File: src/rtl/cpu_pkg.sv
// Shared CPU front-end constants and the fetch-buffer entry type.
package cpu_pkg;
    localparam int XLEN = 32;
    localparam logic [XLEN-1:0] INSTR_NOP        = 32'h0000_0013;
    localparam logic [XLEN-1:0] RESET_PC_DEFAULT = 32'h0000_0000;
    localparam logic [XLEN-1:0] PC_STEP          = 32'd4;

    typedef struct packed {
        logic [XLEN-1:0] pc;
        logic [XLEN-1:0] instr;
    } fetch_entry_t;

    function automatic logic [XLEN-1:0] word_align(input logic [XLEN-1:0] addr);
        return addr & ~32'h3;
    endfunction
endpackage

File: src/rtl/sync_fifo_v.sv
// Single-clock FIFO with flush; head shows the oldest entry, push ignored when full.
module sync_fifo_v #(
    parameter  int WIDTH = 32,
    parameter  int DEPTH = 4,
    localparam int CW    = $clog2(DEPTH + 1)
) (
    input  logic             clk,
    input  logic             reset,
    input  logic             push,
    input  logic             pop,
    input  logic             flush,
    input  logic [WIDTH-1:0] din,
    output logic [CW-1:0]    count,
    output logic [WIDTH-1:0] head
);
    localparam int PW = (DEPTH > 1) ? $clog2(DEPTH) : 1;

    logic [WIDTH-1:0] mem [DEPTH];
    logic [PW-1:0]    wr_ptr, rd_ptr;
    logic             do_push, do_pop;

    assign do_push = push && !flush && (count != CW'(DEPTH));
    assign do_pop  = pop  && !flush && (count != '0);
    assign head    = mem[rd_ptr];

    function automatic logic [PW-1:0] bump(input logic [PW-1:0] p);
        return (p == PW'(DEPTH - 1)) ? '0 : p + PW'(1);
    endfunction

    always_ff @(posedge clk) begin
        if (reset || flush) begin
            wr_ptr <= '0;
            rd_ptr <= '0;
            count  <= '0;
        end else begin
            if (do_push) wr_ptr <= bump(wr_ptr);
            if (do_pop)  rd_ptr <= bump(rd_ptr);
            count <= count + CW'(do_push) - CW'(do_pop);
        end
    end

    always_ff @(posedge clk) begin
        if (do_push) mem[wr_ptr] <= din;
    end
endmodule

File: src/rtl/fetch_v.sv
// Instruction fetch stage: PC ownership, credit-limited imem requests,
// in-order response matching and an output buffer feeding IF/ID.
module fetch_v
    import cpu_pkg::*;
#(
    parameter logic [XLEN-1:0] RESET_PC        = RESET_PC_DEFAULT,
    parameter int              MAX_OUTSTANDING = 2,
    parameter int              FIFO_DEPTH      = 4
) (
    input  logic            clk,
    input  logic            reset,
    input  logic            is_stall,
    input  logic            is_redirect,
    input  logic [XLEN-1:0] redirect_pc,
    output logic            imem_req_valid,
    output logic [XLEN-1:0] imem_req_addr,
    input  logic            imem_req_ready,
    input  logic            imem_rsp_valid,
    input  logic [XLEN-1:0] imem_rsp_data,
    output logic            is_valid_out,
    output logic [XLEN-1:0] pc_out,
    output logic [XLEN-1:0] instr_out
);
    localparam int OW = $clog2(MAX_OUTSTANDING + 1);
    localparam int FW = $clog2(FIFO_DEPTH + 1);

    logic [XLEN-1:0] fetch_pc;
    logic [OW-1:0]   outstanding, kill_cnt, outstanding_after_rsp;
    logic [OW-1:0]   pcq_count;
    logic [XLEN-1:0] pcq_head;
    logic [FW-1:0]   ofifo_count;
    fetch_entry_t    ofifo_head, ofifo_din;
    logic [31:0]     credit_used;
    logic            rsp, accept, killing, pcq_pop, ofifo_push, ofifo_pop;

    // A response with nothing outstanding is spurious and dropped here.
    assign rsp         = imem_rsp_valid && (outstanding != '0);
    assign killing     = (kill_cnt != '0);
    assign credit_used = 32'(outstanding) + 32'(ofifo_count);

    // In-flight requests reserve FIFO slots, so the output FIFO cannot overflow.
    assign imem_req_valid = !reset && !is_redirect
                          && (32'(outstanding) < 32'(MAX_OUTSTANDING))
                          && (credit_used < 32'(FIFO_DEPTH));
    assign imem_req_addr  = fetch_pc;
    assign accept         = imem_req_valid && imem_req_ready;

    // Killed responses belong to requests whose PCs were flushed from the queue.
    assign pcq_pop    = rsp && !killing && (pcq_count != '0);
    assign ofifo_push = rsp && !killing && !is_redirect;
    assign ofifo_din  = '{pc: pcq_head, instr: imem_rsp_data};

    assign is_valid_out = !reset && (ofifo_count != '0);
    assign ofifo_pop    = is_valid_out && !is_stall && !is_redirect;
    assign pc_out       = is_valid_out ? ofifo_head.pc    : '0;
    assign instr_out    = is_valid_out ? ofifo_head.instr : '0;

    assign outstanding_after_rsp = outstanding - OW'(rsp);

    always_ff @(posedge clk) begin
        if (reset) begin
            fetch_pc    <= RESET_PC;
            outstanding <= '0;
            kill_cnt    <= '0;
        end else if (is_redirect) begin
            // Everything still in flight now belongs to the abandoned path.
            fetch_pc    <= word_align(redirect_pc);
            outstanding <= outstanding_after_rsp;
            kill_cnt    <= outstanding_after_rsp;
        end else begin
            if (accept) fetch_pc <= fetch_pc + PC_STEP;
            outstanding <= outstanding_after_rsp + OW'(accept);
            if (rsp && killing) kill_cnt <= kill_cnt - OW'(1);
        end
    end

    sync_fifo_v #(.WIDTH(XLEN), .DEPTH(MAX_OUTSTANDING)) u_pcq (
        .clk   (clk),
        .reset (reset),
        .push  (accept),
        .pop   (pcq_pop),
        .flush (is_redirect),
        .din   (fetch_pc),
        .count (pcq_count),
        .head  (pcq_head)
    );

    sync_fifo_v #(.WIDTH(2 * XLEN), .DEPTH(FIFO_DEPTH)) u_ofifo (
        .clk   (clk),
        .reset (reset),
        .push  (ofifo_push),
        .pop   (ofifo_pop),
        .flush (is_redirect),
        .din   (ofifo_din),
        .count (ofifo_count),
        .head  (ofifo_head)
    );
endmodule

File: config.mk
export PLATFORM = asap7
export DESIGN_NAME = fetch_v
export DESIGN_NICKNAME = d
export VERILOG_FILES = /design/src/rtl/cpu_pkg.sv /design/src/rtl/sync_fifo_v.sv /design/src/rtl/fetch_v.sv
export SDC_FILE = /design/constraint.sdc
export NUM_CORES = 1
export LEC_CHECK = 0
export BUFFER_PORTS_ARGS = -buffer_cell BUFx2_ASAP7_75t_R
export CAP_MARGIN = 10
export CORE_UTILIZATION = 50
export CORNER = WC
export CTS_CLUSTER_DIAMETER = 50
export DETAILED_ROUTE_END_ITERATION = 10
export PLACE_DENSITY = 0.71
export SLEW_MARGIN = 20
export SYNTH_ARGS = -nofsm -noshare
export SYNTH_HDL_FRONTEND = slang
export SYNTH_SLANG_ARGS = --single-unit
export TNS_END_PERCENT = 30
File: constraint.sdc
# times in ps, capacitances in fF
create_clock -name clk -period 772 [get_ports clk]
set_clock_uncertainty 5 [all_clocks]
set_input_delay 77.2 -clock clk [delete_from_list [all_inputs] [get_ports clk]]
set_output_delay 77.2 -clock clk [all_outputs]
set_load 1 [all_outputs]
File: asap7_excerpts/config.mk
# Excerpt of asap7/config.mk
# A value set with ?= is a default, which the design's own settings replace.
export DONT_USE_CELLS          = *x1p*_ASAP7* *xp*_ASAP7*
export DONT_USE_CELLS          += SDF* ICG*
export IO_PLACER_H             ?= M4
export IO_PLACER_V             ?= M5
export MIN_ROUTING_LAYER       ?= M2
export MIN_CLK_ROUTING_LAYER   ?= M4
export MAX_ROUTING_LAYER       ?= M7
File: asap7_excerpts/tech.lef
# Excerpt of asap7/lef/asap7_tech_1x_201209.lef
LAYER M1
  TYPE ROUTING ;
  DIRECTION VERTICAL ;
  PITCH 0.036 ;
  WIDTH 0.018 ;
END M1
LAYER M2
  TYPE ROUTING ;
  DIRECTION HORIZONTAL ;
  WIDTH 0.018 ;
  PITCH 0.045 0.036 ;
END M2
LAYER M3
  TYPE ROUTING ;
  DIRECTION VERTICAL ;
  PITCH 0.036 ;
  WIDTH 0.018 ;
END M3
LAYER M4
  TYPE ROUTING ;
  DIRECTION HORIZONTAL ;
  PITCH 0.048 ;
  WIDTH 0.024 ;
END M4
LAYER M5
  TYPE ROUTING ;
  DIRECTION VERTICAL ;
  PITCH 0.048 ;
  WIDTH 0.024 ;
END M5
LAYER M6
  TYPE ROUTING ;
  DIRECTION HORIZONTAL ;
  PITCH 0.064 ;
  WIDTH 0.032 ;
END M6
LAYER M7
  TYPE ROUTING ;
  DIRECTION VERTICAL ;
  PITCH 0.064 ;
  WIDTH 0.032 ;
  TYPE ROUTING ;
  DIRECTION VERTICAL ;
END M7
# Excerpt of asap7/lef/asap7sc7p5t_28_R_1x_220121a.lef
SITE asap7sc7p5t
  CLASS CORE ;
  SIZE 0.054 BY 0.270 ;
END asap7sc7p5t
File: asap7_excerpts/setRC.tcl
# Excerpt of asap7/setRC.tcl
# kohm/um and fF/um, for estimates until the routed wires are extracted.
set_layer_rc -layer M2 -resistance 4.62311E-02 -capacitance 1.84542E-01
set_layer_rc -layer M3 -resistance 3.63251E-02 -capacitance 1.53955E-01
set_layer_rc -layer M4 -resistance 2.03083E-02 -capacitance 1.89434E-01
set_layer_rc -layer M5 -resistance 1.93005E-02 -capacitance 1.71593E-01
set_layer_rc -layer M6 -resistance 1.18619E-02 -capacitance 1.76146E-01
set_layer_rc -layer M7 -resistance 1.25311E-02 -capacitance 1.47030E-01
set_wire_rc -signal -resistance 3.23151E-02 -capacitance 1.73323E-01
set_wire_rc -clock -resistance 5.13971E-02 -capacitance 1.44549E-01
File: asap7_excerpts/cells.lib
/* Excerpt of the cell library that the flow read, with its values unchanged. Cells: for some kinds
   of gate, the type with the most instances after synthesis (run 1). It also covers part of the
   worst setup path after layout (run 1). Some of that path's arcs have their delay table, in full.
   All files have the units and conditions of the first. Everything else is left out. */
/* asap7/lib/NLDM/asap7sc7p5t_INVBUF_RVT_SS_nldm_220122.lib.gz */
library (asap7sc7p5t_INVBUF_RVT_SS_nldm_211120) {
  delay_model : table_lookup;
  capacitive_load_unit (1,ff);
  leakage_power_unit : "1pW";
  time_unit : "1ps";
  voltage_unit : "1V";
  input_threshold_pct_fall : 50;
  input_threshold_pct_rise : 50;
  nom_temperature : 100;
  nom_voltage : 0.63;
  output_threshold_pct_fall : 50;
  output_threshold_pct_rise : 50;
  slew_lower_threshold_pct_fall : 10;
  slew_lower_threshold_pct_rise : 10;
  slew_upper_threshold_pct_fall : 90;
  slew_upper_threshold_pct_rise : 90;
  operating_conditions (PVT_0P63V_100C) {
    process : 1;
    temperature : 100;
    voltage : 0.63;
  }
  lu_table_template (delay_template_7x7_x1) {
    variable_1 : input_net_transition;
    variable_2 : total_output_net_capacitance;
  }
  cell (BUFx5_ASAP7_75t_R) {
    area : 0.11664;
    pin (Y) {
      direction : output;
      function : "A";
      timing () {
        related_pin : "A";
        timing_sense : positive_unate;
        timing_type : combinational;
        cell_rise (delay_template_7x7_x1) {
          index_1 ("5, 10, 20, 40, 80, 160, 320");
          index_2 ("2.88, 5.76, 11.52, 23.04, 46.08, 92.16, 184.32");
          values ( \
            "28.4303, 33.251, 41.5896, 56.9853, 86.9638, 146.512, 265.344", \
            "30.1828, 34.9991, 43.3226, 58.7271, 88.7125, 148.28, 267.096", \
            "34.0403, 38.8452, 46.9671, 62.3633, 92.3516, 151.897, 270.726", \
            "41.3653, 46.1307, 54.3729, 69.5564, 99.6593, 159.125, 277.988", \
            "53.5547, 58.4828, 66.8508, 82.1981, 112.096, 171.504, 290.348", \
            "70.3586, 75.7065, 84.4135, 99.8449, 129.812, 189.369, 308.003", \
            "92.9818, 99.1185, 108.501, 124.484, 154.519, 213.86, 332.492" \
          );
        }
      }
    }
    pin (A) {
      direction : input;
      capacitance : 0.587514;
    }
  }
}
/* asap7/lib/NLDM/asap7sc7p5t_OA_RVT_SS_nldm_211120.lib.gz */
library (asap7sc7p5t_OA_RVT_SS_nldm_211120) {
  lu_table_template (delay_template_7x7_x1) {
    variable_1 : input_net_transition;
    variable_2 : total_output_net_capacitance;
  }
  cell (OA21x2_ASAP7_75t_R) {
    area : 0.10206;
    leakage_power () {
      value : 2495.68;
    }
    pin (Y) {
      direction : output;
      function : "(A1 * B) + (A2 * B)";
      timing () {
        related_pin : "A2";
        timing_sense : positive_unate;
        timing_type : combinational;
        cell_fall (delay_template_7x7_x1) {
          index_1 ("5, 10, 20, 40, 80, 160, 320");
          index_2 ("1.44, 2.88, 5.76, 11.52, 23.04, 46.08, 92.16");
          values ( \
            "36.3542, 41.6425, 50.3107, 65.4492, 93.8916, 149.887, 261.491", \
            "37.5115, 42.8057, 51.4947, 66.6282, 95.089, 151.069, 262.691", \
            "40.2472, 45.5464, 54.2292, 69.3836, 97.8438, 153.856, 265.462", \
            "46.4492, 51.7218, 60.1648, 75.3019, 103.77, 159.76, 271.35", \
            "56.8295, 62.3002, 71.2346, 86.4536, 114.849, 170.728, 282.341", \
            "70.5312, 76.339, 85.5369, 101.148, 129.934, 185.633, 297.183", \
            "88.6394, 95.0506, 104.884, 120.912, 149.792, 206.081, 318.103" \
          );
        }
      }
    }
    pin (A1) {
      direction : input;
      capacitance : 0.513005;
    }
    pin (A2) {
      direction : input;
      capacitance : 0.542924;
    }
    pin (B) {
      direction : input;
      capacitance : 0.531608;
    }
  }
}
/* asap7/lib/NLDM/asap7sc7p5t_SEQ_RVT_SS_nldm_220123.lib */
library (asap7sc7p5t_SEQ_RVT_SS_nldm_220123) {
  cell (DFFHQNx1_ASAP7_75t_R) {
    area : 0.2916;
    leakage_power () {
      value : 3148.24;
    }
    pin (QN) {
      direction : output;
      function : "IQN";
    }
    pin (CLK) {
      direction : input;
      capacitance : 0.446638;
    }
    pin (D) {
      direction : input;
      capacitance : 0.524726;
    }
    ff (IQN,IQNN) {
      clocked_on : "CLK";
      next_state : "!D";
    }
  }
}
/* asap7/lib/NLDM/asap7sc7p5t_SIMPLE_RVT_SS_nldm_211120.lib.gz */
library (asap7sc7p5t_SIMPLE_RVT_SS_nldm_211120) {
  lu_table_template (delay_template_7x7_x1) {
    variable_1 : input_net_transition;
    variable_2 : total_output_net_capacitance;
  }
  cell (NAND2x1_ASAP7_75t_R) {
    area : 0.08748;
    leakage_power () {
      value : 1019.9;
    }
    pin (Y) {
      direction : output;
      function : "(!A) + (!B)";
      timing () {
        related_pin : "B";
        timing_sense : negative_unate;
        timing_type : combinational;
        cell_fall (delay_template_7x7_x1) {
          index_1 ("5, 10, 20, 40, 80, 160, 320");
          index_2 ("0.72, 1.44, 2.88, 5.76, 11.52, 23.04, 46.08");
          values ( \
            "9.04854, 12.295, 18.7377, 31.3295, 56.5121, 106.926, 207.685", \
            "10.6959, 13.9157, 20.2713, 32.9274, 58.1465, 108.504, 209.284", \
            "13.6523, 17.3212, 23.6727, 36.3268, 61.5266, 111.892, 212.49", \
            "17.6222, 22.6604, 30.5918, 43.5317, 68.4885, 118.522, 219.377", \
            "22.5577, 29.4689, 40.4363, 56.6554, 82.4762, 132.469, 232.882", \
            "28.3729, 38.0318, 53.0942, 75.6394, 108.877, 159.779, 261.03", \
            "34.65, 47.8183, 68.7592, 99.8869, 144.873, 213.552, 318.866" \
          );
        }
      }
    }
    pin (A) {
      direction : input;
      capacitance : 0.924899;
    }
    pin (B) {
      direction : input;
      capacitance : 0.924444;
    }
  }
}
---- Use of the excerpt's cells after synthesis (run 1) ----
instances and area
  cell type         count  area of all instances (um^2)
  NAND2x1           474    41.466
  OA21x2            419    42.763
  DFFHQNx1          356    103.810
  other types (33)  711    59.603
  all cells         1,960  247.641

---- Cell delays on the worst setup path of the routed design (run 1) ----
With extracted wires. A load is pins plus wire; the timer also models wire resistance, so a delay can differ from the table's value at that load.
launch
  path type ............................... register to output
  clock arrival at the launching flip-flop .. 126.8 ps
arcs
  cell type  timing arc  edges         wire delay to the input (ps)  slew at the input (ps)  fanout  load capacitance (fF)  cell delay (ps)
  DFFHQNx3   CLK -> QN   rise -> rise  0.0                           22.4                    18      15.93                  139.0
  BUFx5      A -> Y      rise -> rise  4.0                           112.6                   72      59.62                  124.3
  NAND2x1    B -> Y      rise -> fall  28.6                          213.2                   1       0.70                   30.1
  OA211x2    B -> Y      fall -> fall  0.1                           43.8                    1       0.57                   62.3
  OA21x2     A2 -> Y     fall -> fall  0.0                           23.4                    1       0.54                   38.0
  BUFx2      A -> Y      fall -> fall  0.0                           14.8                    1       1.23                   30.4
end of the path
  data arrival time ....................... 583.7 ps
  data required time ...................... 689.8 ps
  slack ................................... 106.1 ps

==> results.txt, run 1 <==
Data arrival, critical path = 584 ps
critical path cell sequence = BUFx5, NAND2x1, OA211x2, OA21x2, BUFx2
max incr delay on CP = 139 ps
share of post-route cells with drive strength above 1 = 41.9%
Final GP Congestion = 0.532
Max Fclk = 1500 MHz
fin. max-slew vios = 0
Reg2Reg Depth = 6
FILL cells = 2,565
Vias = 16,209
grt ovf = 0
Power Dens Cells = 3800 mW/mm²
HPWL after DPL = 2870 µm
H-tree level count = 1
Async S/R FF share, synth = 0%
first-pass GRT wire length = 7310 µm
#FFs+latches synth = 356
status = finished, final reports clean
CP Data Required Time = 690 ps
Crit path max-delay family = buffers and inverters
unrepaired setup endpoints after global routing = false
startpoint class of the critical path = register
CTS Buf Count = 21
Top FF cell, synth = DFFHQNx1
I/O Buffers = 161
Via-to-Cell Ratio = 7.27
Mapped Area = 248 µm²
FP Rows = 82
number of max-cap violations = 0
Avg Cell Area, Syn = 0.126 µm²
starting density of the core = 50.4%
worst hold path type = primary input to register
final net count = 2,123
setup violators final = 0
commonest non-fill, non-tap cell in the layout = NAND2x1
core region area = 491 µm²
Sink Count = 356
antenna cells = 0
slowest CP cell = DFFHQNx3
Initial DRC Count = 285
YS warnings = 1
final worst path period share = 86.3%
Post-Syn Instances = 1,960
min cycle time layout = 666 ps
Root Driver = BUFx8
Crit path buffers/inverters = 2
PostCTS Resize Cnt = 0
# IOs = 168
CTS tree = done
routed len/inst = 2.03 µm
largest net degree at the start of global routing = 84
die height = 24.3 µm
DRC Markers = 0
total power = 1010 µW
Global Route Usage Sum = 9.19%
Slew @ Worst Pin = 261 ps
Fin. Hold Viols = 0
CP max FO = 72
register area share after synthesis = 41.9%
length of the first detailed-routing pass in iterations = 4
number of global-route vias before repair = 14,948
Rel. slew slack = 18.4%
Critical Setup Path Class = register to output pin
Clk Latency, worst-skew pair = 128 ps
Worst path depth = 5
Setup crit end kind = output pin
final WL = 4540 µm
Hold Path Stages = 2
Die ar. = 588 µm²
register-to-register setup slack = 122 ps
Pleak = 3.54 µW
maximum clock path buffer count = 3
Setup Fix Bufs, Post-CTS = 0
Clock Pin Slew Worst Setup and Hold Paths = 24 ps
Syn-to-layout area delta = 7.35%
final setup TNS = 0 ps
Die Wd = 24.3 µm
Peak VDD IR = 1.93 mV
most frequent cells in the layout = NAND2x1 (474), OA21x2 (419), DFFHQNx1 (353)
antenna-violating nets left = 0
count of unique library cells instantiated by Yosys = 36
-- synthesized netlist by cell type, types with 2 or more instances --
master    number  area [µm²]
NAND2x1      474        41.5
OA21x2       419        42.8
DFFHQNx1     356         104
INVx1        203        8.88
BUFx2        138        10.1
OA211x2      129        15.0
NOR2x1        25        2.19
AO21x1        22        1.92
BUFx3         21        1.84
OR4x1         21        2.14
AND2x2        19        1.66
AND3x1        19        1.66
AO32x1        15        1.75
OR3x1         15        1.31
AO22x1        10        1.31
BUFx4f         9        1.05
OAI21x1        8       0.933
OR2x2          8       0.700
OR5x1          8       0.933
XNOR2x2        7        1.12
AO221x1        5       0.729
AOI21x1        5       0.583
AOI211x1       4       0.700
BUFx6f         4       0.583
AND4x1         2       0.204
NOR3x1         2       0.321
XNOR2x1        2       0.350
XOR2x2         2       0.321
-- repair_timing --
item | 4_1_cts | 5_1_grt
endpoints found under the hold margin | 139 | 4
setup endpoints to repair | 0 | 0
hold buffers | 45 | 4
-- per-stage QoR --
step | hold WS (ps) | cells | area (µm²) | utilization, % | setup WS, ps
after floorplan | 82.5 | 1963 | 248 | - | 272
after global placement | 92.2 | 2144 | 254 | 51.6 | 140
after detailed placement | 92.0 | 2144 | 254 | 51.6 | 131
after CTS | 0.874 | 2225 | 266 | 54.0 | 109
after global routing | 0.313 | 2229 | 266 | 54.1 | 79.6
final | 4.22 | 2229 | 266 | 54.1 | 106
-- cell type report --
class / instances / area (µm²) / area share, %
clock inverters: 3 / 0.496 / 0.186
clock buffers: 33 / 8.28 / 3.12
inverters: 203 / 8.91 / 3.35
multi-input cells: 1228 / 121 / 45.7
well taps: 164 / 4.78 / 1.80
repair buffers: 238 / 17.9 / 6.75
flip-flops and latches: 356 / 104 / 39.1
tie cells: 4 / 0.175 / 0.0658
-- power breakdown --
group	leakage [µW]	internal (µW)	switching (µW)
clock network	0.182	176	145
registers	1.14	495	30.4
logic	2.22	101	57.2
-- flip-flops by register name, indices dropped and copies added (netlist names), named ones only --
signal	count
u_ofifo.rd_ptr	2
u_pcq.mem	60
u_pcq.rd_ptr	1
u_ofifo.wr_ptr	2
u_ofifo.mem	248
outstanding	2
u_pcq.wr_ptr	1
kill_cnt	2
u_pcq.count	2
u_ofifo.count	3
imem_req_addr	30
-- kinds of logic (layout without fill, tap and decap cells) --
kind of cell    Yosys count  in the layout  share of synthesized area (%)
buf+inv                 375            477                           9.05
xor+xnor                 11             11                          0.724
flops                   356            356                           41.9
other cells               1              4                         0.0177
compound gates          622            622                           26.9
simple gates            594            594                           21.3
fa+ha+maj                 1              1                         0.0824
-- per-layer routing --
layer / vias to the layer above / track usage, % / wire [µm]
M1: 6609 / - / -
M2: 8862 / 23.4 / 1980
M3: 637 / 17.9 / 2100
M4: 101 / 2.11 / 367
M5: 0 / 1.34 / 85
M6: 0 / 0 / 0
M7: - / 0 / 0
-- final timing paths --
| check | startpoint | endpoint |
|---|---|---|
| setup / recovery | register | instr_out[28] |
| hold / removal | reset | kill_cnt[0] |
| setup reg to reg | outstanding[1] | u_ofifo.mem[0][24] |
| hold reg to reg | imem_req_addr[31] | u_pcq.mem[1][31] |
Power figures use the tool's default switching activity.
==> inputs of run 2 (changes only) <==
CORE_UTILIZATION = 60   (was 50)
PLACE_DENSITY = 0.82   (was 0.71)
==> run 2 against run 1 <==
Global-route usage is 1.6 points higher. Clock-buffer cell count is 44 higher. Utilization is 13 points higher. Die area is 15% lower. Flip-flop and latch count stayed put. Largest cell class unchanged. Largest power group unchanged. Highest routed layer unchanged.
==> results.txt, run 2 (synthesis gave the netlist of run 1 again) <==
status = finished, final reports clean
CTS tree = done
final net count = 2,214 (+4.3%)
number of global-route vias before repair = 15,362 (+2.8%)
final WL = 4500 µm (-0.71%)
CP Data Required Time = 690 ps (about the same)
starting density of the core = 61.2% (+11 points)
largest net degree at the start of global routing = 81 (-3.6%)
H-tree level count = 2 (+1)
Rel. slew slack = 23.7% (+5.2 points)
Die ar. = 498 µm² (-15%)
die height = 22.3 µm (-8.0%)
Setup crit end kind = output pin
final setup TNS = 0 ps (unchanged)
antenna-violating nets left = 0 (unchanged)
DRC Markers = 0 (unchanged)
Pleak = 3.63 µW (+2.5%)
Multi-input gate area = 121 µm² (unchanged)
M2 Routed Length = 1840 µm (-7.3%)
FP Rows = 74 (-9.8%)
final worst path period share = 91.7% (+5.4 points)
unrepaired setup endpoints after global routing = false
Sink Count = 356 (unchanged)
Power Dens Cells = 3750 mW/mm² (-1.2%)
WL M4 = 454 µm (+24%)
startpoint class of the critical path = register
Fin. Hold Viols = 0 (unchanged)
maximum clock path buffer count = 3 (unchanged)
final hold slack = 15.2 ps (+11.0 ps)
Clk Latency, worst-skew pair = 147 ps (+18 ps)
CP max FO = 67 (-6.9%)
Largest Register = u_ofifo.mem
WL M3 = 2100 µm (-0.19%)
sequential cell area = 104 µm² (unchanged)
first-pass GRT wire length = 7330 µm (+0.33%)
Power Internal = 785 µW (+1.5%)
Global Route Usage Sum = 10.8% (+1.6 points)
Logic pwr share = 16.1% (+0.2 points)
commonest non-fill, non-tap cell in the layout = NAND2x1
Reg2Reg Depth = 6 (unchanged)
net switching power = 234 µW (+0.45%)
grt ovf = 0 (unchanged)
Initial DRC Count = 317 (+11%)
Seq pwr share = 51.5% (-0.7 points)
setup violators final = 0 (unchanged)
most frequent cells in the layout = NAND2x1 (474), OA21x2 (419), DFFHQNx1 (353)
Sw Ratio = 22.9% (-0.19 points)
max reg flops = 248 (unchanged)
Slew @ Worst Pin = 244 ps (-16.7 ps)
Final GP Congestion = 0.546 (+2.7%)
FILL cells = 2,063 (-20%)
Via-to-Cell Ratio = 7.21 (-0.85%)
routed len/inst = 1.94 µm (-4.7%)
Critical Setup Path Class = register to output pin
I/O Buffers = 161 (unchanged)
Peak VDD IR = 1.68 mV (-13%)
Clock Pin Slew Worst Setup and Hold Paths = 23 ps (about the same)
Hold Path Stages = 4 (+2)
fin. max-slew vios = 0 (unchanged)
length of the first detailed-routing pass in iterations = 4 (unchanged)
Setup Fix Bufs, Post-CTS = 0 (unchanged)
HPWL after DPL = 2820 µm (-1.8%)
core region area = 405 µm² (-18%)
Syn-to-layout area delta = 10.0%
Data arrival, critical path = 625 ps (+42 ps)
Clock power frac = 32.4% (+0.5 points)
antenna cells = 0 (unchanged)
Max Fclk = 1410 MHz (-5.9%)
CTS Buf Count = 44 (+110%)
Root Driver = BUFx4
Vias = 16,742 (+3.3%)
min cycle time layout = 708 ps (+41.7 ps)
Die Wd = 22.3 µm (-8.0%)
share of post-route cells with drive strength above 1 = 44.8% (+2.9 points)
# IOs = 168 (unchanged)
worst hold path type = primary input to register
number of max-cap violations = 0 (unchanged)
[run 2: changes by cell type in the layout (fill, tap and decap cells not counted), sizes merged]
cell     change
BUF        +112
CKINVDC      -1
INV          -2
[run 2: final timing paths]
| check | from | to | slack, ps |
|---|---|---|---|
| max | register | instr_out[30] | 64 |
| min | redirect_pc[25] | imem_req_addr[25] | 15 |
| max reg2reg | outstanding[1] | u_ofifo.mem[1][29] | 137 |
| min reg2reg | imem_req_addr[6] | imem_req_addr[6] | 91 |
[run 2: metrics by stage]
step                      instance area, µm²  power, µW  cells  util, %  setup slack, ps
after floorplan                          248        678   1963        -              272
after global placement                   253        694   2130     62.6              153
after detailed placement                 253        696   2130     62.6              148
after CTS                                271       1020   2308     67.0             67.9
after global routing                     272       1050   2322     67.3             29.8
final                                    272       1020   2322     67.3             64.3
[run 2: power groups by stage]
stage | registers, µW | logic, µW | clock network, µW
floorplan | 536 | 141 | 0
global placement | 540 | 154 | 0
detailed placement | 540 | 156 | 0
CTS | 527 | 164 | 334
global route | 529 | 174 | 350
finish | 526 | 165 | 331
[run 2: final cells by class]
cell class / count / area share [%]
well taps: 148 / 1.58
clock buffers: 77 / 3.76
tie cells: 4 / 0.0642
inverters: 203 / 3.26
repair buffers: 306 / 8.65
multi-input cells: 1228 / 44.5
flip-flops and latches: 356 / 38.1
[run 2: critical path: stages (launching register included)]
cell      delay [ps]
DFFHQNx3         182
BUFx6f           109
NAND2x1           26
OA211x2           60
OA21x2            41
BUFx2             32
[run 2: what timing repair did]
action                    CTS  global route
hold buffers              101            12
hold endpoints to repair  159            12
gates resized for setup     0             0
[run 2: per-layer routing]
layer | part of all wire (%) | track usage, % | up-vias
M1 | - | - | 6810
M2 | 41 | 26.6 | 8956
M3 | 47 | 20.8 | 839
M4 | 10 | 3.17 | 137
M5 | 2.5 | 2.20 | 0
M6 | 0 | 0 | 0
M7 | 0 | 0 | -
==> inputs of run 3 (changes only) <==
GPL_TIMING_DRIVEN = 0   (was default)
==> run 3 against run 2 <==
Final area grew 3.5%. Via count is 8.8% higher. Sequential power about the same. Cell count up 5.1%. Clock power increased by 8.8%. Critical path type unchanged.
==> results.txt, run 3 (synthesis gave the netlist of run 1 again) <==
status = finished, final reports clean
Clk Latency, worst-skew pair = 144 ps (-3 ps)
max reg flops = 248 (unchanged)
Sink Count = 356 (unchanged)
Slew @ Worst Pin = 161 ps (-83.4 ps)
FILL cells = 2,112 (+2.4%)
share of post-route cells with drive strength above 1 = 47.5% (+2.7 points)
Peak VDD IR = 1.53 mV (-9.0%)
Reg2Reg Depth = 8 (+2)
Reg2Reg Capture Point = u_ofifo.mem[2][8]
antenna cells = 0 (unchanged)
unrepaired setup endpoints after global routing = false
starting density of the core = 61.2% (unchanged)
commonest non-fill, non-tap cell in the layout = NAND2x1
first-pass GRT wire length = 8430 µm (+15%)
Via-to-Cell Ratio = 7.46 (+3.5%)
# IOs = 168 (unchanged)
GRT M3 Usage = 26.1% (+5.3 points)
M2 usage = 30.4% (+3.8 points)
hold path startpoint = reset
Util after Layout = 69.7% (+2.3 points)
startpoint class of the critical path = register
CTS Buf Count = 44 (unchanged)
die height = 22.3 µm (unchanged)
HPWL after DPL = 3800 µm (+35%)
Setup crit end kind = output pin
Power Dens Cells = 3750 mW/mm² (-0.15%)
Critical Setup Path Class = register to output pin
final net count = 2,334 (+5.4%)
I/O Buffers = 161 (unchanged)
Vias = 18,216 (+8.8%)
core region area = 405 µm² (unchanged)
WHS Endpoint = u_ofifo.count[1]
Pleak = 3.84 µW (+5.8%)
Largest Register = u_ofifo.mem
min cycle time layout = 673 ps (-34.8 ps)
length of the first detailed-routing pass in iterations = 4 (unchanged)
Die Wd = 22.3 µm (unchanged)
fin. max-slew vios = 0 (unchanged)
setup violators final = 0 (unchanged)
gr busiest metal = M2
final worst path period share = 87.2% (-4.5 points)
register-to-register setup slack = 216 ps (+79 ps)
Root Driver = BUFx4
Max Fclk = 1490 MHz (+5.2%)
maximum clock path buffer count = 3 (unchanged)
Initial DRC Count = 345 (+8.8%)
number of global-route vias before repair = 16,503 (+7.4%)
FP Rows = 74 (unchanged)
Rel. slew slack = 49.7% (+26 points)
number of max-cap violations = 0 (unchanged)
Global Route Usage Sum = 12.7% (+2.0 points)
CTS tree = done
Die ar. = 498 µm² (unchanged)
Data arrival, critical path = 591 ps (-35 ps)
final setup TNS = 0 ps (unchanged)
Hold Path Stages = 4 (unchanged)
Setup Fix Bufs, Post-CTS = 0 (unchanged)
H-tree level count = 2 (unchanged)
final WL = 5410 µm (+20%)
GR Util M4 = 2.77% (-0.40 points)
Final GP Congestion = 0.575 (+5.3%)
worst hold path type = primary input to register
Fin. Hold Viols = 0 (unchanged)
most frequent cells in the layout = NAND2x1 (474), OA21x2 (419), BUFx2 (402)
routed len/inst = 2.22 µm (+14%)
antenna-violating nets left = 0 (unchanged)
DRC Markers = 0 (unchanged)
Clock Pin Slew Worst Setup and Hold Paths = 23 ps (about the same)
largest net degree at the start of global routing = 12 (-85%)
grt ovf = 0 (unchanged)
CP max FO = 10 (-85%)
Syn-to-layout area delta = 13.8%
CP Data Required Time = 690 ps (about the same)
reg2reg start = outstanding[1]
-- run 3: changes by cell type in the layout (fill, tap and decap cells not counted), moves of 2 or more --
cell	delta
BUFx10	+6
BUFx16f	-2
BUFx2	+88
BUFx3	+19
BUFx4f	+16
BUFx5	-7
BUFx6f	-2
DFFHQNx1	+3
DFFHQNx3	-2
-- run 3: worst max-delay path: stages, from the launching register on --
cell      delay, ps
DFFHQNx1        143
INVx1            92
BUFx2            70
OA211x2          67
OA21x2           39
BUFx2            31
-- run 3: how the worst max path moves through the flow --
| stage | start | to | slack, ps | cells past startpoint |
|---|---|---|---|---|
| after floorplan | imem_req_addr[3] | imem_req_addr[28] | 272 | 8 |
| after global placement | imem_req_addr[3] | imem_req_addr[23] | 238 | 9 |
| after detailed placement | outstanding[1] | u_ofifo.mem[3][58] | 232 | 9 |
| after CTS | register | pc_out[23] | 99 | 5 |
| after global routing | register | instr_out[26] | 78 | 5 |
| final | register | instr_out[26] | 99 | 5 |
-- run 3: what timing repair did --
action,4_1_cts,5_1_grt
hold buffers,92,1
hold endpoints to repair,151,1
gates resized for setup,0,0
-- run 3: metal layers --
| layer | vias up | routed length (µm) |
|---|---|---|
| M4 | 159 | 612 |
| M7 | - | 0 |
| M3 | 1249 | 2610 |
| M5 | 0 | 159 |
| M1 | 7048 | - |
| M6 | 0 | 0 |
| M2 | 9760 | 2030 |
-- run 3: final cells by class --
class	instances	area [µm²]	area share, %
plain buffers	172	13.5	4.80
clock buffers	75	11.2	3.97
clock inverters	1	0.117	0.0414
inverters	203	8.88	3.15
multi-input cells	1228	121	43.1
flip-flops and latches	356	104	36.8
well taps	148	4.32	1.53
tie cells	4	0.175	0.0621
repair buffers	254	18.5	6.57
-- run 3: through the flow --
stage               setup slack [ps]  hold WS [ps]  cell area (µm²)  std cells  power, µW
global placement                 238          91.2              264       2272        699
detailed placement               232          90.8              264       2272        702
floorplan                        272          82.5              248       1963        678
finish                          99.1          8.64              282       2441       1060
CTS                             98.8          3.06              282       2440       1060
global route                    77.6         0.912              282       2441       1080
-- run 3: report_power, final --
part | switching (µW) | internal (µW)
clock network | 151 | 209
logic | 62.4 | 106
registers | 28.9 | 495
